**config.mk**
```make
export PLATFORM = ihp-sg13g2
export DESIGN_NAME = flag_hazard_ctrl
export DESIGN_NICKNAME = d
export VERILOG_FILES = /design/src/rtl/flag_pkg.sv /design/src/rtl/mux4.sv /design/src/rtl/flag_hazard_ctrl.sv
export SDC_FILE = /design/constraint.sdc
export NUM_CORES = 1
export LEC_CHECK = 0
export BUFFER_PORTS_ARGS = -buffer_cell sg13g2_buf_2
export CORE_ASPECT_RATIO = 1.5
export CORE_MARGIN = 20
export CORE_UTILIZATION = 50
export CTS_CLUSTER_SIZE = 6
export DETAILED_ROUTE_END_ITERATION = 6
export PLACE_DENSITY_LB_ADDON = 0.08
export SLEW_MARGIN = 30
export SYNTH_ARGS = -nofsm -noshare
export SYNTH_HDL_FRONTEND = slang
export SYNTH_HIERARCHICAL = 1
export SYNTH_SLANG_ARGS = --single-unit
```
**constraint.sdc**
```tcl
create_clock -name clk -period 1.86 [get_ports clk]
set_input_delay 0.372 -clock clk [delete_from_list [all_inputs] [get_ports clk]]
set_output_delay 0.372 -clock clk [all_outputs]
set_load 0.05 [all_outputs]
```
**src/rtl/flag_pkg.sv**
```systemverilog
// +----------------------------------------------------------------------+
// | flag_pkg : shared NZCV types, forwarding selects and FSM states       |
// | Rev 1.0                                                               |
// +----------------------------------------------------------------------+
`default_nettype none

package flag_pkg;

  typedef logic [3:0] nzcv_t;

  localparam int unsigned FLAG_N = 3;
  localparam int unsigned FLAG_Z = 2;
  localparam int unsigned FLAG_C = 1;
  localparam int unsigned FLAG_V = 0;

  localparam logic [1:0] FWD_ARCH  = 2'b00;
  localparam logic [1:0] FWD_MEMWB = 2'b01;
  localparam logic [1:0] FWD_EXMEM = 2'b10;

  typedef enum logic [0:0] {
    RUN    = 1'b0,
    BUBBLE = 1'b1
  } flag_state_t;

endpackage

`default_nettype wire

```
**src/rtl/mux4.sv**
```systemverilog
// +----------------------------------------------------------------------+
// | mux4 : generic 4-input multiplexer                                    |
// | Rev 1.0                                                               |
// +----------------------------------------------------------------------+
`default_nettype none

module mux4 #(
  parameter int WIDTH = 4
) (
  input  logic [1:0]       sel,
  input  logic [WIDTH-1:0] d0,
  input  logic [WIDTH-1:0] d1,
  input  logic [WIDTH-1:0] d2,
  input  logic [WIDTH-1:0] d3,
  output logic [WIDTH-1:0] y
);

  always_comb begin
    y = d0;
    case (sel)
      2'b00:   y = d0;
      2'b01:   y = d1;
      2'b10:   y = d2;
      default: y = d3;
    endcase
  end

endmodule

`default_nettype wire

```
**src/rtl/flag_hazard_ctrl.sv**
```systemverilog
// +----------------------------------------------------------------------+
// | flag_hazard_ctrl : NZCV pipeline, forwarding and B.cond interlock     |
// | Rev 1.0                                                               |
// +----------------------------------------------------------------------+
`default_nettype none

module flag_hazard_ctrl
  import flag_pkg::*;
#(
  parameter int CNT_W = 16
) (
  input  logic             clk,
  input  logic             reset_n,
  input  logic             stall_in,
  input  logic             flush,
  input  logic             id_uses_flags,
  input  logic             ex_SetFlags,
  input  logic [3:0]       ex_flags,
  input  logic             clr_count,
  output logic [3:0]       cur_flags,
  output logic [1:0]       fwd_sel,
  output logic             flag_stall,
  output logic [3:0]       arch_flags,
  output logic [CNT_W-1:0] stall_count
);

  localparam logic [CNT_W-1:0] CNT_MAX = '1;

  flag_state_t      state_q, state_d;
  logic             ex_mem_sf_q, mem_wb_sf_q;
  nzcv_t            ex_mem_fl_q, mem_wb_fl_q, arch_q;
  logic [CNT_W-1:0] cnt_q, cnt_d;

  always_comb begin
    state_d    = state_q;
    flag_stall = 1'b0;
    case (state_q)
      RUN: begin
        flag_stall = id_uses_flags & ex_SetFlags & ~flush;
        if (flag_stall && !stall_in) state_d = BUBBLE;
      end
      BUBBLE: begin
        // Producer now sits in EX/MEM and is forwarded; no second stall.
        if (!stall_in) state_d = RUN;
      end
      default: state_d = RUN;
    endcase
  end

  // Clearing the perf counter is a software action, so it is honoured
  // even while the pipeline is frozen.
  always_comb begin
    cnt_d = cnt_q;
    if (clr_count)
      cnt_d = '0;
    else if (flag_stall && !stall_in && cnt_q != CNT_MAX)
      cnt_d = cnt_q + 1'b1;
  end

  always_ff @(posedge clk or negedge reset_n) begin
    if (!reset_n) begin
      state_q     <= RUN;
      ex_mem_sf_q <= 1'b0;
      ex_mem_fl_q <= '0;
      mem_wb_sf_q <= 1'b0;
      mem_wb_fl_q <= '0;
      arch_q      <= '0;
      cnt_q       <= '0;
    end else begin
      cnt_q <= cnt_d;
      if (!stall_in) begin
        state_q     <= state_d;
        // The bubble is inserted at ID/EX, so the setter in EX still advances.
        ex_mem_sf_q <= ex_SetFlags & ~flush;
        ex_mem_fl_q <= ex_flags;
        mem_wb_sf_q <= ex_mem_sf_q;
        mem_wb_fl_q <= ex_mem_fl_q;
        if (mem_wb_sf_q) arch_q <= mem_wb_fl_q;
      end
    end
  end

  always_comb begin
    if (ex_mem_sf_q)      fwd_sel = FWD_EXMEM;
    else if (mem_wb_sf_q) fwd_sel = FWD_MEMWB;
    else                  fwd_sel = FWD_ARCH;
  end

  mux4 #(.WIDTH(4)) u_flag_mux (
    .sel (fwd_sel),
    .d0  (arch_q),
    .d1  (mem_wb_fl_q),
    .d2  (ex_mem_fl_q),
    .d3  (ex_mem_fl_q),
    .y   (cur_flags)
  );

  assign arch_flags  = arch_q;
  assign stall_count = cnt_q;

endmodule

`default_nettype wire

```
==> metrics, run 1 <==
Slew HR=84.4%; Vias=approximately 1,400; num rows=24; cell area after synthesis=0.00295 sq mm; initial drt markers=roughly 130; Post-CTS Setup Inserts=0; R2R setup slack=~0.46 ns; area grow syn2layout=15.6%; Inserted Diodes=0; worst path cell trace=nor2b_1 > mux4_1 > buf_2; Initial Utilization=52.2%; worst r2r src=stall_count[9]$_DFFE_PN0P_; Cells after Synth=155; wire per inst=between 20 and 30 microns; Final nets=216; RSZ-0062 raised after global routing=false; Final Util=60.3%; Post-Syn Nets=~170; final cycle utilization of the critical path=89.4%; outcome=complete, no violations; setup tns final=0 ns; Final Setup Violations=0; share of cells above drive strength 1=25.5%; dominant cell type by area after synthesis=dfrbpq_1; die area=0.0138 sq mm; drt pass-1 iters=4; crit path capture type=primary output; Die W=103 microns; #FFs+latches synth=31; Avg Synthesized Cell Area=around 19 sq um; Post-CTS Resized=0; final WL=5800 microns; number of global-route vias before repair=1,351; Core Box Area=0.00566 sq mm; slowest CP cell=nor2b_1; IO buf count=37; Tmin final=between 1.5 and 2 ns; Cell variety after synth=26; Synth area leaders=dfrbpq_1, mux2_1, mux4_1; Reg2Reg Depth=4; CTS max path bufs=2; io pins=38; Reg2Reg Capture Point=stall_count[12]$_DFFE_PN0P_; gpl congestion=0.499; Worst Max-Slew Pin Slew=0.392 ns; critical path class=flip-flop to primary output; leakage=157 nW; WP data required=between 1 and 1.5 ns; Vias per Instance=6.84; crit path DAT=1.29 ns; HP Class=input port to flip-flop; CTS Root Buffer Type=buf_4; final hold vios=0; clock sink count=31; global-route usage over all layers=a little over 6%; ys flop type=dfrbpq_1; commonest cells after routing, fill and taps aside=buf_2, dfrbpq_1, mux2_1; commonest non-fill, non-tap cell in the layout=buf_2; Worst Setup EP=cur_flags[2]; H-tree Lvls=3; max_cap viols=0; VDD IR max=1370 uV; crit path launch=ex_mem_sf_q$_DFFE_PN0N_; worst-skew pair later-pin latency=0.22 ns; CTS clk-pin slew, worst paths=0.04 ns; CTS Buf Count=9; fmax=between 600 and 700 MHz; Power Dens Cells=478 mW/mm^2; sequential fraction of the synthesis area=51.4%; Synth top area share=between 50% and 60%; crit path launch type=flip-flop; CTS tree=built; first-pass GRT wire length=9000 microns; hold_buf cts=0; Slew Limit Fails=0; clk_skew=0.00181 ns; initial antenna violation count=0; DIE HEIGHT=134 microns; max-fanout violation count=0; # DRC=0; total grt overflow=0; Crit Path Max Fanout=8; biggest cell delay along the critical path=between 0.3 and 0.4 ns; pin count of the biggest net entering global routing=9; post-route antenna net violation count=0; hpwl dp=4540 microns; Tap Cells=0; Syn. warnings=4
==> critical path, delay by kind of cell (launching register included) <==
family | cells | cell delay [ns]
muxes | 1 | 0.31
DFF | 1 | 0.27
and+or+nand+nor | 1 | 0.34
buffers and inverters | 1 | 0.15
==> power breakdown <==
group	internal (mW)	switching, mW
Clock	0.178	0.155
Sequential	0.976	0.0312
Combinational	0.110	0.183
Total	1.26	0.369
==> sequential cells by signal (all words and copies together), names as in the netlist <==
register     cells
state_q          1
stall_count     16
mem_wb_sf_q      1
ex_mem_sf_q      1
mem_wb_fl_q      4
ex_mem_fl_q      4
arch_flags       4
==> stage by stage <==
| stage | hold slack, ns | setup slack, ns | cell area, sq um | cells | total power [mW] |
|---|---|---|---|---|---|
| final | 0.321 | 0.197 | 3410 | 204 | 1.63 |
| after global routing | 0.307 | 0.129 | 3410 | 204 | 1.69 |
| after CTS | 0.313 | 0.171 | 3410 | 204 | 1.65 |
| after detailed placement | 0.313 | 0.417 | 3280 | 194 | 1.31 |
| after global placement | 0.309 | 0.423 | 3280 | 194 | 1.31 |
| after floorplan | 0.307 | 0.228 | 2950 | 155 | 1.22 |
==> Yosys cell counts, drive strengths merged (4+ instances only) <==
library cell  count
nor3             10
a21oi             8
mux2             14
dfrbpq           31
buf               6
mux4              4
nor2             11
nand3             4
nor4              6
nor2b             8
inv              12
nand2             6
o21ai             7
and2              4
nand4            11
a221oi            7
==> final cells by class <==
cell class              count  area [sq um]
clock buffers               9           131
flip-flops and latches     31          1520
inverters                  12          65.3
fillers                   297          2250
clock inverters             1          5.44
multi-input cells         106          1300
repair buffers             45           394
==> how the worst min path moves through the flow <==
stage,startpoint,end,cells after the start
after CTS,clr_count,stall_count[6]$_DFFE_PN0P_,2
after global routing,clr_count,stall_count[6]$_DFFE_PN0P_,2
final,clr_count,stall_count[6]$_DFFE_PN0P_,2
after detailed placement,stall_count[1]$_DFFE_PN0P_,stall_count[1]$_DFFE_PN0P_,2
after floorplan,mem_wb_sf_q$_DFFE_PN0N_,mem_wb_sf_q$_DFFE_PN0N_,1
after global placement,stall_count[1]$_DFFE_PN0P_,stall_count[1]$_DFFE_PN0P_,2
==> cell families (layout without fill, tap and decap cells) <==
family / after synthesis / in the layout / synth area share [%]
multiplexers: 18 / 18 / 13.8
flip-flops: 31 / 31 / 51.4
AND/OR/NAND/NOR: 65 / 65 / 21.8
buffers and inverters: 18 / 67 / 4.55
AO/OA/AOI/OAI: 23 / 23 / 8.48
==> routing by layer <==
metal,up-vias,wire (microns),GRT usage (%)
Metal1,704,-,-
Metal2,652,3370,17.9
Metal3,39,2240,8.16
Metal4,0,192,0.0363
Metal5,-,0,0
Power figures use the tool's default switching activity.
==> inputs of run 2 (changes only) <==
--- a/config.mk
+++ b/config.mk
@@ -5,7 +5,7 @@
 export SDC_FILE = /design/constraint.sdc
 export NUM_CORES = 1
 export LEC_CHECK = 0
-export BUFFER_PORTS_ARGS = -buffer_cell sg13g2_buf_2
+export BUFFER_PORTS_ARGS = -buffer_cell sg13g2_buf_4
 export CORE_ASPECT_RATIO = 1.5
 export CORE_MARGIN = 20
 export CORE_UTILIZATION = 50
==> run 2 against run 1 <==
  * Final cell count is the same
  * Sequential power about the same
  * Global-route usage did not move
  * Wire length about the same
  * Hold slack got worse by 0.021 ns
  * Combinational power is 13% higher
  * Die area stayed put
  * Sequential share of layout area shrank 2.5 points
  * Via count shrank 2.2%
  * First-iteration DRC count decreased by 18%
  * Critical endpoint unchanged
  * Highest routed layer unchanged
==> metrics, run 2 (synthesized netlist as in run 1, its figures left out) <==
grt Metal4 use=0%; drt pass-1 iters=4; total power=1.68 mW; Reg2Reg Depth=4; H-tree Lvls=3; crit path launch=ex_mem_sf_q$_DFFE_PN0N_; Inserted Diodes=0; Slew HR=83.6%; clk_skew=0.00278 ns; biggest cell delay along the critical path=0.35 ns; hpwl dp=between 4000 and 5000 microns; Initial Utilization=between 50% and 60%; CTS max path bufs=2; Non-Filler Instances=between 200 and 250; setup tns final=0 ns; post-route antenna net violation count=0; critical path depth=3; outcome=complete, no violations; clock sink count=31; hold slack=0.300 ns; crit path capture type=primary output; hold_buf cts=0; final cycle utilization of the critical path=88.3%; Final Util=around 64%; max reg flops=16; gpl congestion=between 0.4 and 0.5; fmax=609 MHz; Vias per Instance=roughly 6.7; VDD IR max=1930 uV; WP data required=1.49 ns; Final nets=216; Metal3 Track Usage GR=7.71%; number of global-route vias before repair=1,338; final WL=between 5000 and 6000 microns; IO buf count=37; Crit Path Max Fanout=8; commonest cells after routing, fill and taps aside=buf_4, dfrbpq_1, mux2_1; first-pass GRT wire length=8850 microns; critical path class=flip-flop to primary output; CP top delay family=simple AND/OR/NAND/NOR gates; Inst Count DP=around 190; # DRC=0; Tmin final=1.64 ns; hold path startpoint=clr_count; dpl ws=0.452 ns; crit path DAT=1.27 ns; commonest non-fill, non-tap cell in the layout=buf_4; Final Setup Violations=0; worst r2r src=stall_count[9]$_DFFE_PN0P_; Slew Limit Fails=0; final hold vios=0; Post-CTS Resized=0; worst path bufs/invs=1; num rows=24; max_cap viols=0; total grt overflow=0; CTS Buf Count=9; most crowded layer after global routing=Metal2; fill count=around 280; Tap Cells=0; Core Box Area=about 0.0057 sq mm; DIE HEIGHT=134 microns; CTS Root Buffer Type=buf_4; Vias=1,365; worst-skew pair later-pin latency=around 0.22 ns; worst path cell trace=nor2b_1 > mux4_1 > buf_4; Power Dens Cells=464 mW/mm^2; Post-CTS Setup Inserts=0; Placed Area=between 0.003 and 0.004 sq mm; WHS Path Cells=2; share of cells above drive strength 1=about 26%; initial drt markers=~110; Final WS setup=0.218 ns; io pins=38; Metal2 usage=18.6%; design area=0.00362 sq mm; pin count of the biggest net entering global routing=9; HP Class=input port to flip-flop; die area=roughly 0.014 sq mm; CTS clk-pin slew, worst paths=0.04 ns; area grow syn2layout=22.5%; Worst Max-Slew Pin Slew=0.411 ns; slowest CP cell=nor2b_1; leakage=151 nW; crit path launch type=flip-flop; Die W=103 microns; CTS tree=built; initial antenna violation count=0; RSZ-0062 raised after global routing=false; global-route usage over all layers=6.16%; wire per inst=28.4 microns; max-fanout violation count=0
[run 2: changes by cell type in the layout (fill, tap and decap cells not counted)]
cell,previous run,this run
buf_4,9,46
buf_1,8,7
buf_2,37,1
[run 2: path summary, 6_finish.rpt]
path | end | slack [ns]
setup / recovery | cur_flags[2] | 0.22
hold / removal | stall_count[10]$_DFFE_PN0P_ | 0.30
setup reg to reg | stall_count[14]$_DFFE_PN0P_ | 0.49
hold reg to reg | stall_count[1]$_DFFE_PN0P_ | 0.32
max in group asynchronous | arch_flags[0]$_DFFE_PN0P_ | 1.08
min in group asynchronous | stall_count[13]$_DFFE_PN0P_ | 0.35
[run 2: final cells by class]
| cell class | count | area [sq um] | share of cell area [%] |
|---|---|---|---|
| clock buffer | 9 | 131 | 3.61 |
| sequential | 31 | 1520 | 42.0 |
| clock inverter | 1 | 5.44 | 0.150 |
| multi-input combinational | 106 | 1300 | 36.0 |
| timing repair buffer | 45 | 597 | 16.5 |
| inverter | 12 | 65.3 | 1.81 |
[run 2: power breakdown]
part           internal (mW)  switching (mW)
Clock                  0.178           0.157
Sequential             0.976          0.0373
Combinational          0.145           0.185
Total                   1.30           0.379
[run 2: routing by layer]
layer | vias to the layer above | routed length, microns
Metal1 | 704 | -
Metal2 | 633 | 3500
Metal3 | 28 | 2200
Metal4 | 0 | 98
Metal5 | - | 0
